### src/rtl/mem_arbiter.sv
// Two-port arbiter for the core's unified memory. It serialises transactions through the
// sequence issue, wait and respond, then returns a one-cycle ack to the port that won.
module mem_arbiter #(
  parameter int MEM_LATENCY = 1,
  parameter int FIXED_PRIO  = 0,
  parameter int ADDR_W      = 32
) (
  input  logic              clk,
  input  logic              resetn,
  input  logic              m0_req,
  input  logic              m0_we,
  input  logic [ADDR_W-1:0] m0_addr,
  input  logic [31:0]       m0_wdata,
  output logic              m0_ack,
  output logic [31:0]       m0_rdata,
  input  logic              m1_req,
  input  logic              m1_we,
  input  logic [ADDR_W-1:0] m1_addr,
  input  logic [31:0]       m1_wdata,
  output logic              m1_ack,
  output logic [31:0]       m1_rdata,
  output logic              mem_en,
  output logic              mem_we,
  output logic [ADDR_W-1:0] mem_addr,
  output logic [31:0]       mem_wdata,
  input  logic [31:0]       mem_rdata,
  output logic              busy,
  output logic [1:0]        grant
);

  typedef enum logic [1:0] {
    ST_IDLE  = 2'd0,
    ST_ISSUE = 2'd1,
    ST_WAIT  = 2'd2,
    ST_RESP  = 2'd3
  } state_t;

  localparam logic [2:0] CNT_LOAD = 3'(MEM_LATENCY - 1);

  state_t     state_r;
  state_t     state_s;
  logic [2:0] cnt_r;
  logic [2:0] cnt_s;
  logic       last_grant_r;
  logic       win_r;
  logic       win_s;
  logic       sel_s;
  logic       any_req_s;
  logic       capture_s;

  assign any_req_s = m0_req | m1_req;
  assign capture_s = (state_r == ST_WAIT) && (cnt_r == 3'd0) && !mem_we;

  // Winner selection and next-state logic
  always_comb begin
    state_s = state_r;
    cnt_s   = cnt_r;
    win_s   = win_r;
    sel_s   = 1'b0;
    // A tie goes to port 0 under fixed priority, otherwise to the port that did not win last
    if (m0_req && m1_req) begin
      if (FIXED_PRIO != 0) begin
        sel_s = 1'b0;
      end else begin
        sel_s = ~last_grant_r;
      end
    end else if (m1_req) begin
      sel_s = 1'b1;
    end else begin
      sel_s = 1'b0;
    end
    case (state_r)
      ST_IDLE: begin
        if (any_req_s) begin
          state_s = ST_ISSUE;
          win_s   = sel_s;
        end else begin
          state_s = ST_IDLE;
        end
      end
      ST_ISSUE: begin
        state_s = ST_WAIT;
        cnt_s   = CNT_LOAD;
      end
      ST_WAIT: begin
        if (cnt_r == 3'd0) begin
          state_s = ST_RESP;
        end else begin
          cnt_s = cnt_r - 3'd1;
        end
      end
      ST_RESP: state_s = ST_IDLE;
      default: state_s = ST_IDLE;
    endcase
  end

  // State, counter, owner and registered control outputs
  always_ff @(posedge clk or negedge resetn) begin
    if (!resetn) begin
      state_r      <= ST_IDLE;
      cnt_r        <= 3'd0;
      last_grant_r <= 1'b1;
      win_r        <= 1'b0;
      mem_en       <= 1'b0;
      busy         <= 1'b0;
      grant        <= 2'b00;
      m0_ack       <= 1'b0;
      m1_ack       <= 1'b0;
    end else begin
      state_r <= state_s;
      cnt_r   <= cnt_s;
      win_r   <= win_s;
      if ((state_r == ST_IDLE) && any_req_s) begin
        last_grant_r <= sel_s;
      end else begin
        last_grant_r <= last_grant_r;
      end
      mem_en <= (state_s == ST_ISSUE);
      busy   <= (state_s != ST_IDLE);
      if (state_s == ST_IDLE) begin
        grant <= 2'b00;
      end else begin
        grant <= win_s ? 2'b10 : 2'b01;
      end
      m0_ack <= (state_s == ST_RESP) && !win_s;
      m1_ack <= (state_s == ST_RESP) && win_s;
    end
  end

  // Winner's request is latched once and drives the memory port for the whole transaction
  always_ff @(posedge clk or negedge resetn) begin
    if (!resetn) begin
      mem_we    <= 1'b0;
      mem_addr  <= '0;
      mem_wdata <= 32'd0;
    end else if ((state_r == ST_IDLE) && any_req_s) begin
      mem_we    <= sel_s ? m1_we    : m0_we;
      mem_addr  <= sel_s ? m1_addr  : m0_addr;
      mem_wdata <= sel_s ? m1_wdata : m0_wdata;
    end else begin
      mem_we    <= mem_we;
      mem_addr  <= mem_addr;
      mem_wdata <= mem_wdata;
    end
  end

  // Read data lands in the owner's rdata register and holds until that port's next read
  always_ff @(posedge clk or negedge resetn) begin
    if (!resetn) begin
      m0_rdata <= 32'd0;
      m1_rdata <= 32'd0;
    end else if (capture_s) begin
      if (win_r) begin
        m1_rdata <= mem_rdata;
      end else begin
        m0_rdata <= mem_rdata;
      end
    end else begin
      m0_rdata <= m0_rdata;
      m1_rdata <= m1_rdata;
    end
  end

endmodule
### config.mk
export PLATFORM = asap7
export DESIGN_NAME = mem_arbiter
export DESIGN_NICKNAME = d
export VERILOG_FILES = /design/src/rtl/mem_arbiter.sv
export SDC_FILE = /design/constraint.sdc
export NUM_CORES = 1
export LEC_CHECK = 0
export ABC_AREA = 1
export BUFFER_PORTS_ARGS = -buffer_cell BUFx2_ASAP7_75t_R
export CAP_MARGIN = 20
export CORE_MARGIN = 1
export CORE_UTILIZATION = 30
export CORNER = TC
export CTS_CLUSTER_DIAMETER = 10
export DETAILED_ROUTE_END_ITERATION = 8
export GPL_TIMING_DRIVEN = 0
export PLACE_DENSITY_LB_ADDON = 0.2
export SYNTH_ARGS = -nofsm -noshare
export SYNTH_HDL_FRONTEND = slang
export SYNTH_SLANG_ARGS = --single-unit
### constraint.sdc
# times in ps, capacitances in fF
create_clock -name clk -period 440 [get_ports clk]
set_input_delay 0 -clock clk [delete_from_list [all_inputs] [get_ports clk]]
set_output_delay 0 -clock clk [all_outputs]
set_load 5 [all_outputs]
**Word level (Yosys, flattened, before mapping)**

Cells that the tools add are included.

- Output and inout port bits: 135
- Logic and storage cells: 54
- Register bits after elaboration: 142
- Input port bits: 166

- Add/subtract/negate cells: 1
- Bitwise operators: 3
- Reduce and logical (&&, ||, !) cells: 16
- Multiplexer cells: 14
- Eq/ne operators: 6

Operator list:

| cell | count |
|---|---|
| 2-to-1 mux 32 bit | 2 |
| case mux 2 bit (4 select lines) | 1 |
| equality test 2 bit, second input constant | 3 |
| logical AND 1 bit | 6 |
| 2-to-1 mux 1 bit | 6 |
| 2-to-1 mux 2 bit | 3 |
| case mux 3 bit (2 select lines) | 1 |
| AND reduction 2 bit | 3 |
| equality test 2 x 1 -> 1 bit, second input constant | 2 |
| logical NOT 2 bit | 2 |
| nonzero test 2 bit | 2 |
| logical NOT 3 bit | 1 |
| 2-to-1 mux 3 bit | 1 |
| subtractor 3 x 1 -> 3 bit, second input constant | 1 |
| logical NOT 1 bit | 2 |
| inequality test 2 bit, second input constant | 1 |
| NOT 1 bit | 2 |
| bitwise OR 1 bit | 1 |

**Longest topological paths before layout**

Gate-level depths: netlist of run 1.

- Depth in word-level cells: 6
- Mapped depth: 8
- Gate-level depth less buffers: 8

**Least setup slack after synthesis of run 1**

No wires, ideal clock.

- Path type: reg2reg
- Start: register state_r[0]
- End: register m0_rdata[11]
- Stages on the path, launching flop included: 7
- Library setup time: 23.0 ps
- Buffers on the path: 1
- Setup slack: 192.6 ps
- Arrival: 224.3 ps
- Period minus slack after synthesis: 247.4 ps
- Data required time: 417.0 ps
- Cell sequence: DFFASRHQNx1 -> NAND2x2 -> INVx4 -> NAND3x2 -> BUFx6f -> OAI21x1 -> NAND2x2

- Longest elaborated chain between the ends: 4

RTL lines:

| element | line | source |
|---|---|---|
| from (decl) | 40 | `state_t state_r;` |
| from (signal assigned) | 110 | `state_r <= state_s;` |
| equality test 2 bit | 52 | `assign capture_s = (state_r == ST_WAIT) && (cnt_r == 3'd0) && !mem_we;` |
| logical AND 1 bit (2 in series) | 52 |  |
| AND reduction 2 bit (no line) | n/a |  |
| to (signal assigned) | 156 | `m0_rdata <= mem_rdata;` |
| to (signal assigned) | 159 | `m0_rdata <= m0_rdata;` |
| to (decl) | 15 | `output logic [31:0] m0_rdata,` |

Every way passes these cells.
A chain may end at the register's enable or synchronous reset.

**Final worst setup path of run 1**

- Start: register state_r[0]
- End: register mem_wdata[22]

- Longest elaborated chain between the ends: 2

RTL lines:

| element | line | source |
|---|---|---|
| logical NOT 2 bit | 136 | `end else if ((state_r == ST_IDLE) && any_req_s) begin` |
| logical AND 1 bit | 136 |  |
| to (signal assigned) | 139 | `mem_wdata <= sel_s ? m1_wdata : m0_wdata;` |
| to (signal assigned) | 143 | `mem_wdata <= mem_wdata;` |
| to (decl) | 25 | `output logic [31:0] mem_wdata,` |

Every way passes these cells.

==> results of run 1 <==
[worst min-delay path: cells and delay by family]
kind,cells,cell delay [ps]
compound gates,2,21
buf+inv,2,33
[flip-flops by register name (all words and copies together) (netlist names), 2 cells and up]
register	flops
grant	2
m0_rdata	32
state_r	2
mem_addr	32
mem_wdata	32
m1_rdata	32
cnt_r	3
[kinds of logic after synthesis]
group	after synthesis	share of synthesized area
AND/OR/NAND/NOR	215	0.215
AO/OA/AOI/OAI	201	0.217
buffers and inverters	201	0.106
flip-flops	142	0.462
other	1	0.000375
[cells in the mapped netlist, types with 2 or more instances]
master       number  area (µm²)
AND2x2            2       0.175
AO21x1            2       0.175
BUFx12f           6        1.57
BUFx2            27        1.97
BUFx3            14        1.22
BUFx4f            2       0.233
BUFx6f            6       0.875
DFFASRHQNx1     142        53.8
INVx1           141        6.17
INVx2             4       0.233
NAND2x1          54        4.72
NAND2x2          17        2.48
NAND3x1          65        10.4
NOR2x1           74        6.47
OAI21x1         131        15.3
OAI22x1          65        9.48
[metal layers]
| layer | vias up | share of wire |
|---|---|---|
| M1 | 4427 | - |
| M7 | - | 0 |
| M3 | 665 | 0.47 |
| M6 | 0 | 0 |
| M5 | 0 | 0.046 |
| M4 | 167 | 0.12 |
| M2 | 6069 | 0.36 |
[worst max-delay path by stage]
stage                    startpoint                         to  slack (ps)
6_report       state_r[0]$_DFF_PN0_  mem_wdata[22]$_DFFE_PN0P_         116
5_1_grt        state_r[0]$_DFF_PN0_  mem_wdata[22]$_DFFE_PN0P_         103
4_1_cts        state_r[0]$_DFF_PN0_  mem_wdata[21]$_DFFE_PN0P_         146
3_3_place_gp                 resetn   last_grant_r$_DFFE_PN1P_          46
2_1_floorplan  state_r[0]$_DFF_PN0_   m0_rdata[11]$_DFFE_PN0P_         193
3_5_place_dp   state_r[0]$_DFF_PN0_  mem_wdata[21]$_DFFE_PN0P_         166
[area by class of cell]
type,instances,area (µm²),share of cell area
clock buffer,29,5.21,0.0260
timing repair buffer,914,67.8,0.339
tap,144,4.20,0.0210
inverter,146,6.49,0.0324
buffer,55,5.88,0.0294
multi-input combinational,416,50.3,0.251
tie,142,6.21,0.0311
sequential,142,53.8,0.269
clock inverter,2,0.160,0.000802
[report_power, final]
part | switching, W | internal [W]
combinational | 0.00112 | 0.000794
sequential | 0.000105 | 0.000662
clock | 0.000151 | 0.000239
[per-stage QoR]
| step | power (W) | area (µm²) |
|---|---|---|
| 2_1_floorplan | 0.00193 | 123 |
| 3_3_place_gp | 0.00230 | 149 |
| 3_5_place_dp | 0.00231 | 150 |
| 4_1_cts | 0.00286 | 176 |
| 5_1_grt | 0.00319 | 200 |
| 6_report | 0.00307 | 200 |
==> flow_metrics.env, run 1 <==
export IMPL_synthArstFlopShare=1.00
export IMPL_cap_violations=0
export IMPL_routabilityCongestion=0.555
export IMPL_final_period_utilization=0.737
export IMPL_hold_viol=35
export IMPL_wl_per_cell_um=1.80
export IMPL_setup_violations=0
export IMPL_holdCritPathClass="in -> reg"
export IMPL_start_kind="register"
export IMPL_core_um2=382
export IMPL_path_clk_slew_ps=15
export IMPL_grt_pass1_vias=9563
export IMPL_busiest_layer="M2"
export IMPL_cts_hold_buf=277
export IMPL_worst_path_buf_inv=6
export IMPL_drv_slew=0
export IMPL_postSynthAreaPerCell_um2=0.153
export IMPL_leakagePower_nw=147
export IMPL_m2_usage=0.180
export IMPL_layout_commonest_cell="BUFx2"
export IMPL_drt_initial_drc_count=107
export IMPL_htree_levels=4
export IMPL_cts_tree="built"
export IMPL_die_height_um=21.7
export IMPL_m2_length_um=1290
export IMPL_path_max_fanout=10
export IMPL_grt_use_m3=0.152
export IMPL_postCtsResizedCells=0
export IMPL_grt_start_max_net_pins=48
export IMPL_ioPinCount=301
export IMPL_route_detailed_drc=0
export IMPL_n_antenna_cell=0
export IMPL_violations="hold timing"
export IMPL_rr_endpoint="mem_wdata[22]$_DFFE_PN0P_"
export IMPL_start_util=0.305
export IMPL_m3_length_um=1690
export IMPL_dr_pass1_iters=4
export IMPL_worstRegToRegCells=10
export IMPL_cts_setup_buffers=0
export IMPL_drt_vias_per_instance=5.69
export IMPL_worstPathArrival_ps=392
export IMPL_ys_types=24
export IMPL_dpl_worst_slack_ps=166
export IMPL_ys_flop_type="DFFASRHQNx1"
export IMPL_clk_latency_ps=87
export IMPL_fmax_ghz=3.08
export IMPL_status="finished, violations left"
export IMPL_clockBufferDepth=2
export IMPL_cp_top_family="buffers and inverters"
export IMPL_worst_slew_pin_transition_ps=119
export IMPL_wl_um=3580
export IMPL_synth_cells=760
export IMPL_rrSetupSlack_ps=116
export IMPL_crit_slowest_cell="DFFASRHQNx1"
export IMPL_root_buffer="BUFx4"
export IMPL_wl_m4_um=426
export IMPL_syn_area_um2=117
export IMPL_place_inst=1348
export IMPL_rr_startpoint="state_r[0]$_DFF_PN0_"
export IMPL_worst_path_largest_cell_delay_ps=74
export IMPL_cp_data_required_time_ps=507
export IMPL_rows=72
export IMPL_fp_dieW_um=21.7
export IMPL_setup_ws_ps=116
export IMPL_dr_total_vias=11300
export IMPL_yosysSeqAreaShare=0.462
export IMPL_overflow=0
export IMPL_clock_sinks=142
export IMPL_groute_usage_overall=0.0842
export IMPL_dp_hpwl_um=2410
export IMPL_min_to="mem_wdata[5]$_DFFE_PN0P_"
export IMPL_tns_ps=0
export IMPL_vdd_drop_max_mv=3.80
export IMPL_numCtsBuffers=17
export IMPL_nets=2000
export IMPL_power_per_cell_area_mw_per_mm2=15300
export IMPL_use_m4=0.0515
export IMPL_rsz0062_at_grt="false"
export IMPL_port_buffers=300
export IMPL_ant_nets=0
export IMPL_cp_num_cells=10
export IMPL_ys_ff_latch=142
export IMPL_final_util=0.523
export IMPL_drive_gt1_frac=0.556
export IMPL_critPathKind="reg -> reg"
export IMPL_fillers=1909
export IMPL_crit_top_cell="BUFx2"
export IMPL_fin_hold_ws_ps=-47.0
export IMPL_period_minus_slack_ps=324
export IMPL_hp_start="m0_wdata[5]"
export IMPL_syn_to_final_growth_pct=71.6
export IMPL_crit_chain="NAND2x1 -> AOI21x1 -> BUFx3 -> BUFx4f -> BUFx4f -> OAI21x1 -> BUFx2 -> OAI22x1 -> BUFx2 -> BUFx2"
export IMPL_end_kind="register"
export IMPL_instances_no_fill=1990
export IMPL_slew_headroom=0.628
export IMPL_final_cell_mix="BUFx2 (941), DFFASRHQNx1 (142), TIEHIx1 (142)"
export IMPL_dieArea_um2=471
export IMPL_finalClockSkew_ps=5.26
export IMPL_yosysWarnings=1
export IMPL_grt_pass1_wl_um=5020
export IMPL_min_path_cells=4
Power figures use the tool's default switching activity.
==> inputs of run 2 (changes only) <==
- clock period: 440 -> 320 ps (I/O delays scaled with it)
==> run 2 against run 1 <==
Net effect: the flow still finishes with violations (hold timing); die area unchanged; core utilization about the same; fmax increased by 9.0%; flip-flop and latch count unchanged; largest cell class unchanged; largest power group unchanged.
==> flow_metrics.env, run 2 (same netlist as run 1, synthesis figures left out) <==
export IMPL_status="finished, violations left"
export IMPL_violations="hold timing"
export IMPL_m2_usage=0.181
export IMPL_power_per_cell_area_mw_per_mm2=20700
export IMPL_dpl_worst_slack_ps=45.6
export IMPL_holdCritPathClass="in -> reg"
export IMPL_vdd_drop_max_mv=5.20
export IMPL_setup_violations=0
export IMPL_wl_um=3570
export IMPL_ant_nets=0
export IMPL_port_buffers=300
export IMPL_route_detailed_drc=0
export IMPL_cap_violations=0
export IMPL_use_m4=0.0509
export IMPL_cp_data_required_time_ps=400
export IMPL_end_kind="register"
export IMPL_routabilityCongestion=0.555
export IMPL_path_clk_slew_ps=15
export IMPL_drt_vias_per_instance=5.68
export IMPL_path_max_fanout=10
export IMPL_drv_slew=0
export IMPL_clockBufferDepth=2
export IMPL_rsz0062_at_grt="false"
export IMPL_ioPinCount=301
export IMPL_clock_sinks=142
export IMPL_finalClockSkew_ps=5.22
export IMPL_fmax_ghz=3.36
export IMPL_drive_gt1_frac=0.556
export IMPL_drt_initial_drc_count=123
export IMPL_dp_hpwl_um=2410
export IMPL_start_kind="register"
export IMPL_period_minus_slack_ps=297
export IMPL_instances_no_fill=1989
export IMPL_cts_tree="built"
export IMPL_fp_dieW_um=21.7
export IMPL_rr_startpoint="cnt_r[0]$_DFFE_PN0P_"
export IMPL_nets=1999
export IMPL_grt_start_max_net_pins=48
export IMPL_clk_latency_ps=87
export IMPL_postCtsResizedCells=0
export IMPL_rrSetupSlack_ps=23
export IMPL_root_buffer="BUFx4"
export IMPL_worst_slew_pin_transition_ps=118
export IMPL_place_inst=1348
export IMPL_n_antenna_cell=0
export IMPL_syn_to_final_growth_pct=71.6
export IMPL_rows=72
export IMPL_layout_commonest_cell="BUFx2"
export IMPL_groute_usage_overall=0.0847
export IMPL_grt_pass1_vias=9538
export IMPL_worstPathArrival_ps=378
export IMPL_final_period_utilization=0.930
export IMPL_grt_pass1_wl_um=5050
export IMPL_die_height_um=21.7
export IMPL_cts_hold_buf=277
export IMPL_numCtsBuffers=17
export IMPL_core_um2=382
export IMPL_hold_viol=40
export IMPL_rr_endpoint="m1_rdata[28]$_DFFE_PN0P_"
export IMPL_leakagePower_nw=148
export IMPL_crit_end="m1_rdata[28]$_DFFE_PN0P_"
export IMPL_grt_use_m3=0.154
export IMPL_setup_ws_ps=22.5
export IMPL_cts_setup_buffers=0
export IMPL_start_util=0.305
export IMPL_final_cell_mix="BUFx2 (940), DFFASRHQNx1 (142), TIEHIx1 (142)"
export IMPL_crit_start="cnt_r[0]$_DFFE_PN0P_"
export IMPL_dr_pass1_iters=4
export IMPL_overflow=0
export IMPL_busiest_layer="M2"
export IMPL_wl_per_cell_um=1.80
export IMPL_dr_total_vias=11300
export IMPL_dieArea_um2=471
export IMPL_fin_hold_ws_ps=-46.8
export IMPL_critPathKind="reg -> reg"
export IMPL_htree_levels=4
export IMPL_worstRegToRegCells=7
export IMPL_slew_headroom=0.632
==> run 2: worst min-delay path by stage <==
stage	from	end	cells past startpoint
after floorplan	resetn	last_grant_r$_DFFE_PN1P_	0
after global placement	m1_wdata[22]	mem_wdata[22]$_DFFE_PN0P_	3
after detailed placement	resetn	m1_rdata[3]$_DFFE_PN0P_	1
after CTS	m0_addr[26]	mem_addr[26]$_DFFE_PN0P_	3
after global routing	m0_wdata[27]	mem_wdata[27]$_DFFE_PN0P_	4
final	m0_addr[15]	mem_addr[15]$_DFFE_PN0P_	4
==> run 2: area by class of cell <==
| cell class | instances | area [µm²] |
|---|---|---|
| Timing Repair Buffer | 913 | 67.7 |
| Clock buffer | 29 | 5.21 |
| Buffer | 55 | 5.88 |
| Tie cell | 142 | 6.21 |
| Clock inverter | 2 | 0.160 |
| Multi-Input combinational cell | 416 | 50.3 |
| Inverter | 146 | 6.49 |
| Sequential cell | 142 | 53.8 |
| Tap cell | 144 | 4.20 |
| Fill cell | 1903 | 182 |
==> run 2: per-layer routing <==
layer  routed length [µm]  vias up
M3                   1700      691
M1                      -     4425
M2                   1300     6025
M5                    145        0
M6                      0        0
M4                    425      160
M7                      0        -
==> run 2: per-stage QoR <==
stage	instance area, µm²	util	power, W	setup TNS (ps)
after floorplan	123	-	0.00266	0
after global placement	149	0.389	0.00316	-74.4
after detailed placement	150	0.393	0.00317	0
after CTS	176	0.460	0.00384	0
after global routing	200	0.523	0.00430	0
final	200	0.523	0.00414	0
==> run 2: power breakdown <==
| part | switching (W) | internal, W |
|---|---|---|
| clock | 0.000207 | 0.000329 |
| sequential | 0.000144 | 0.000910 |
| combinational | 0.00152 | 0.00103 |
| total | 0.00187 | 0.00227 |
==> run 2: worst max-delay path, cell delays in order, from the launching register on <==
cell and delay [ps]:
DFFASRHQNx1 76, NAND3x1 43, NOR3x2 54, BUFx12f 41, NAND3x1 15, BUFx2 23, NAND2x1 8, BUFx2 18
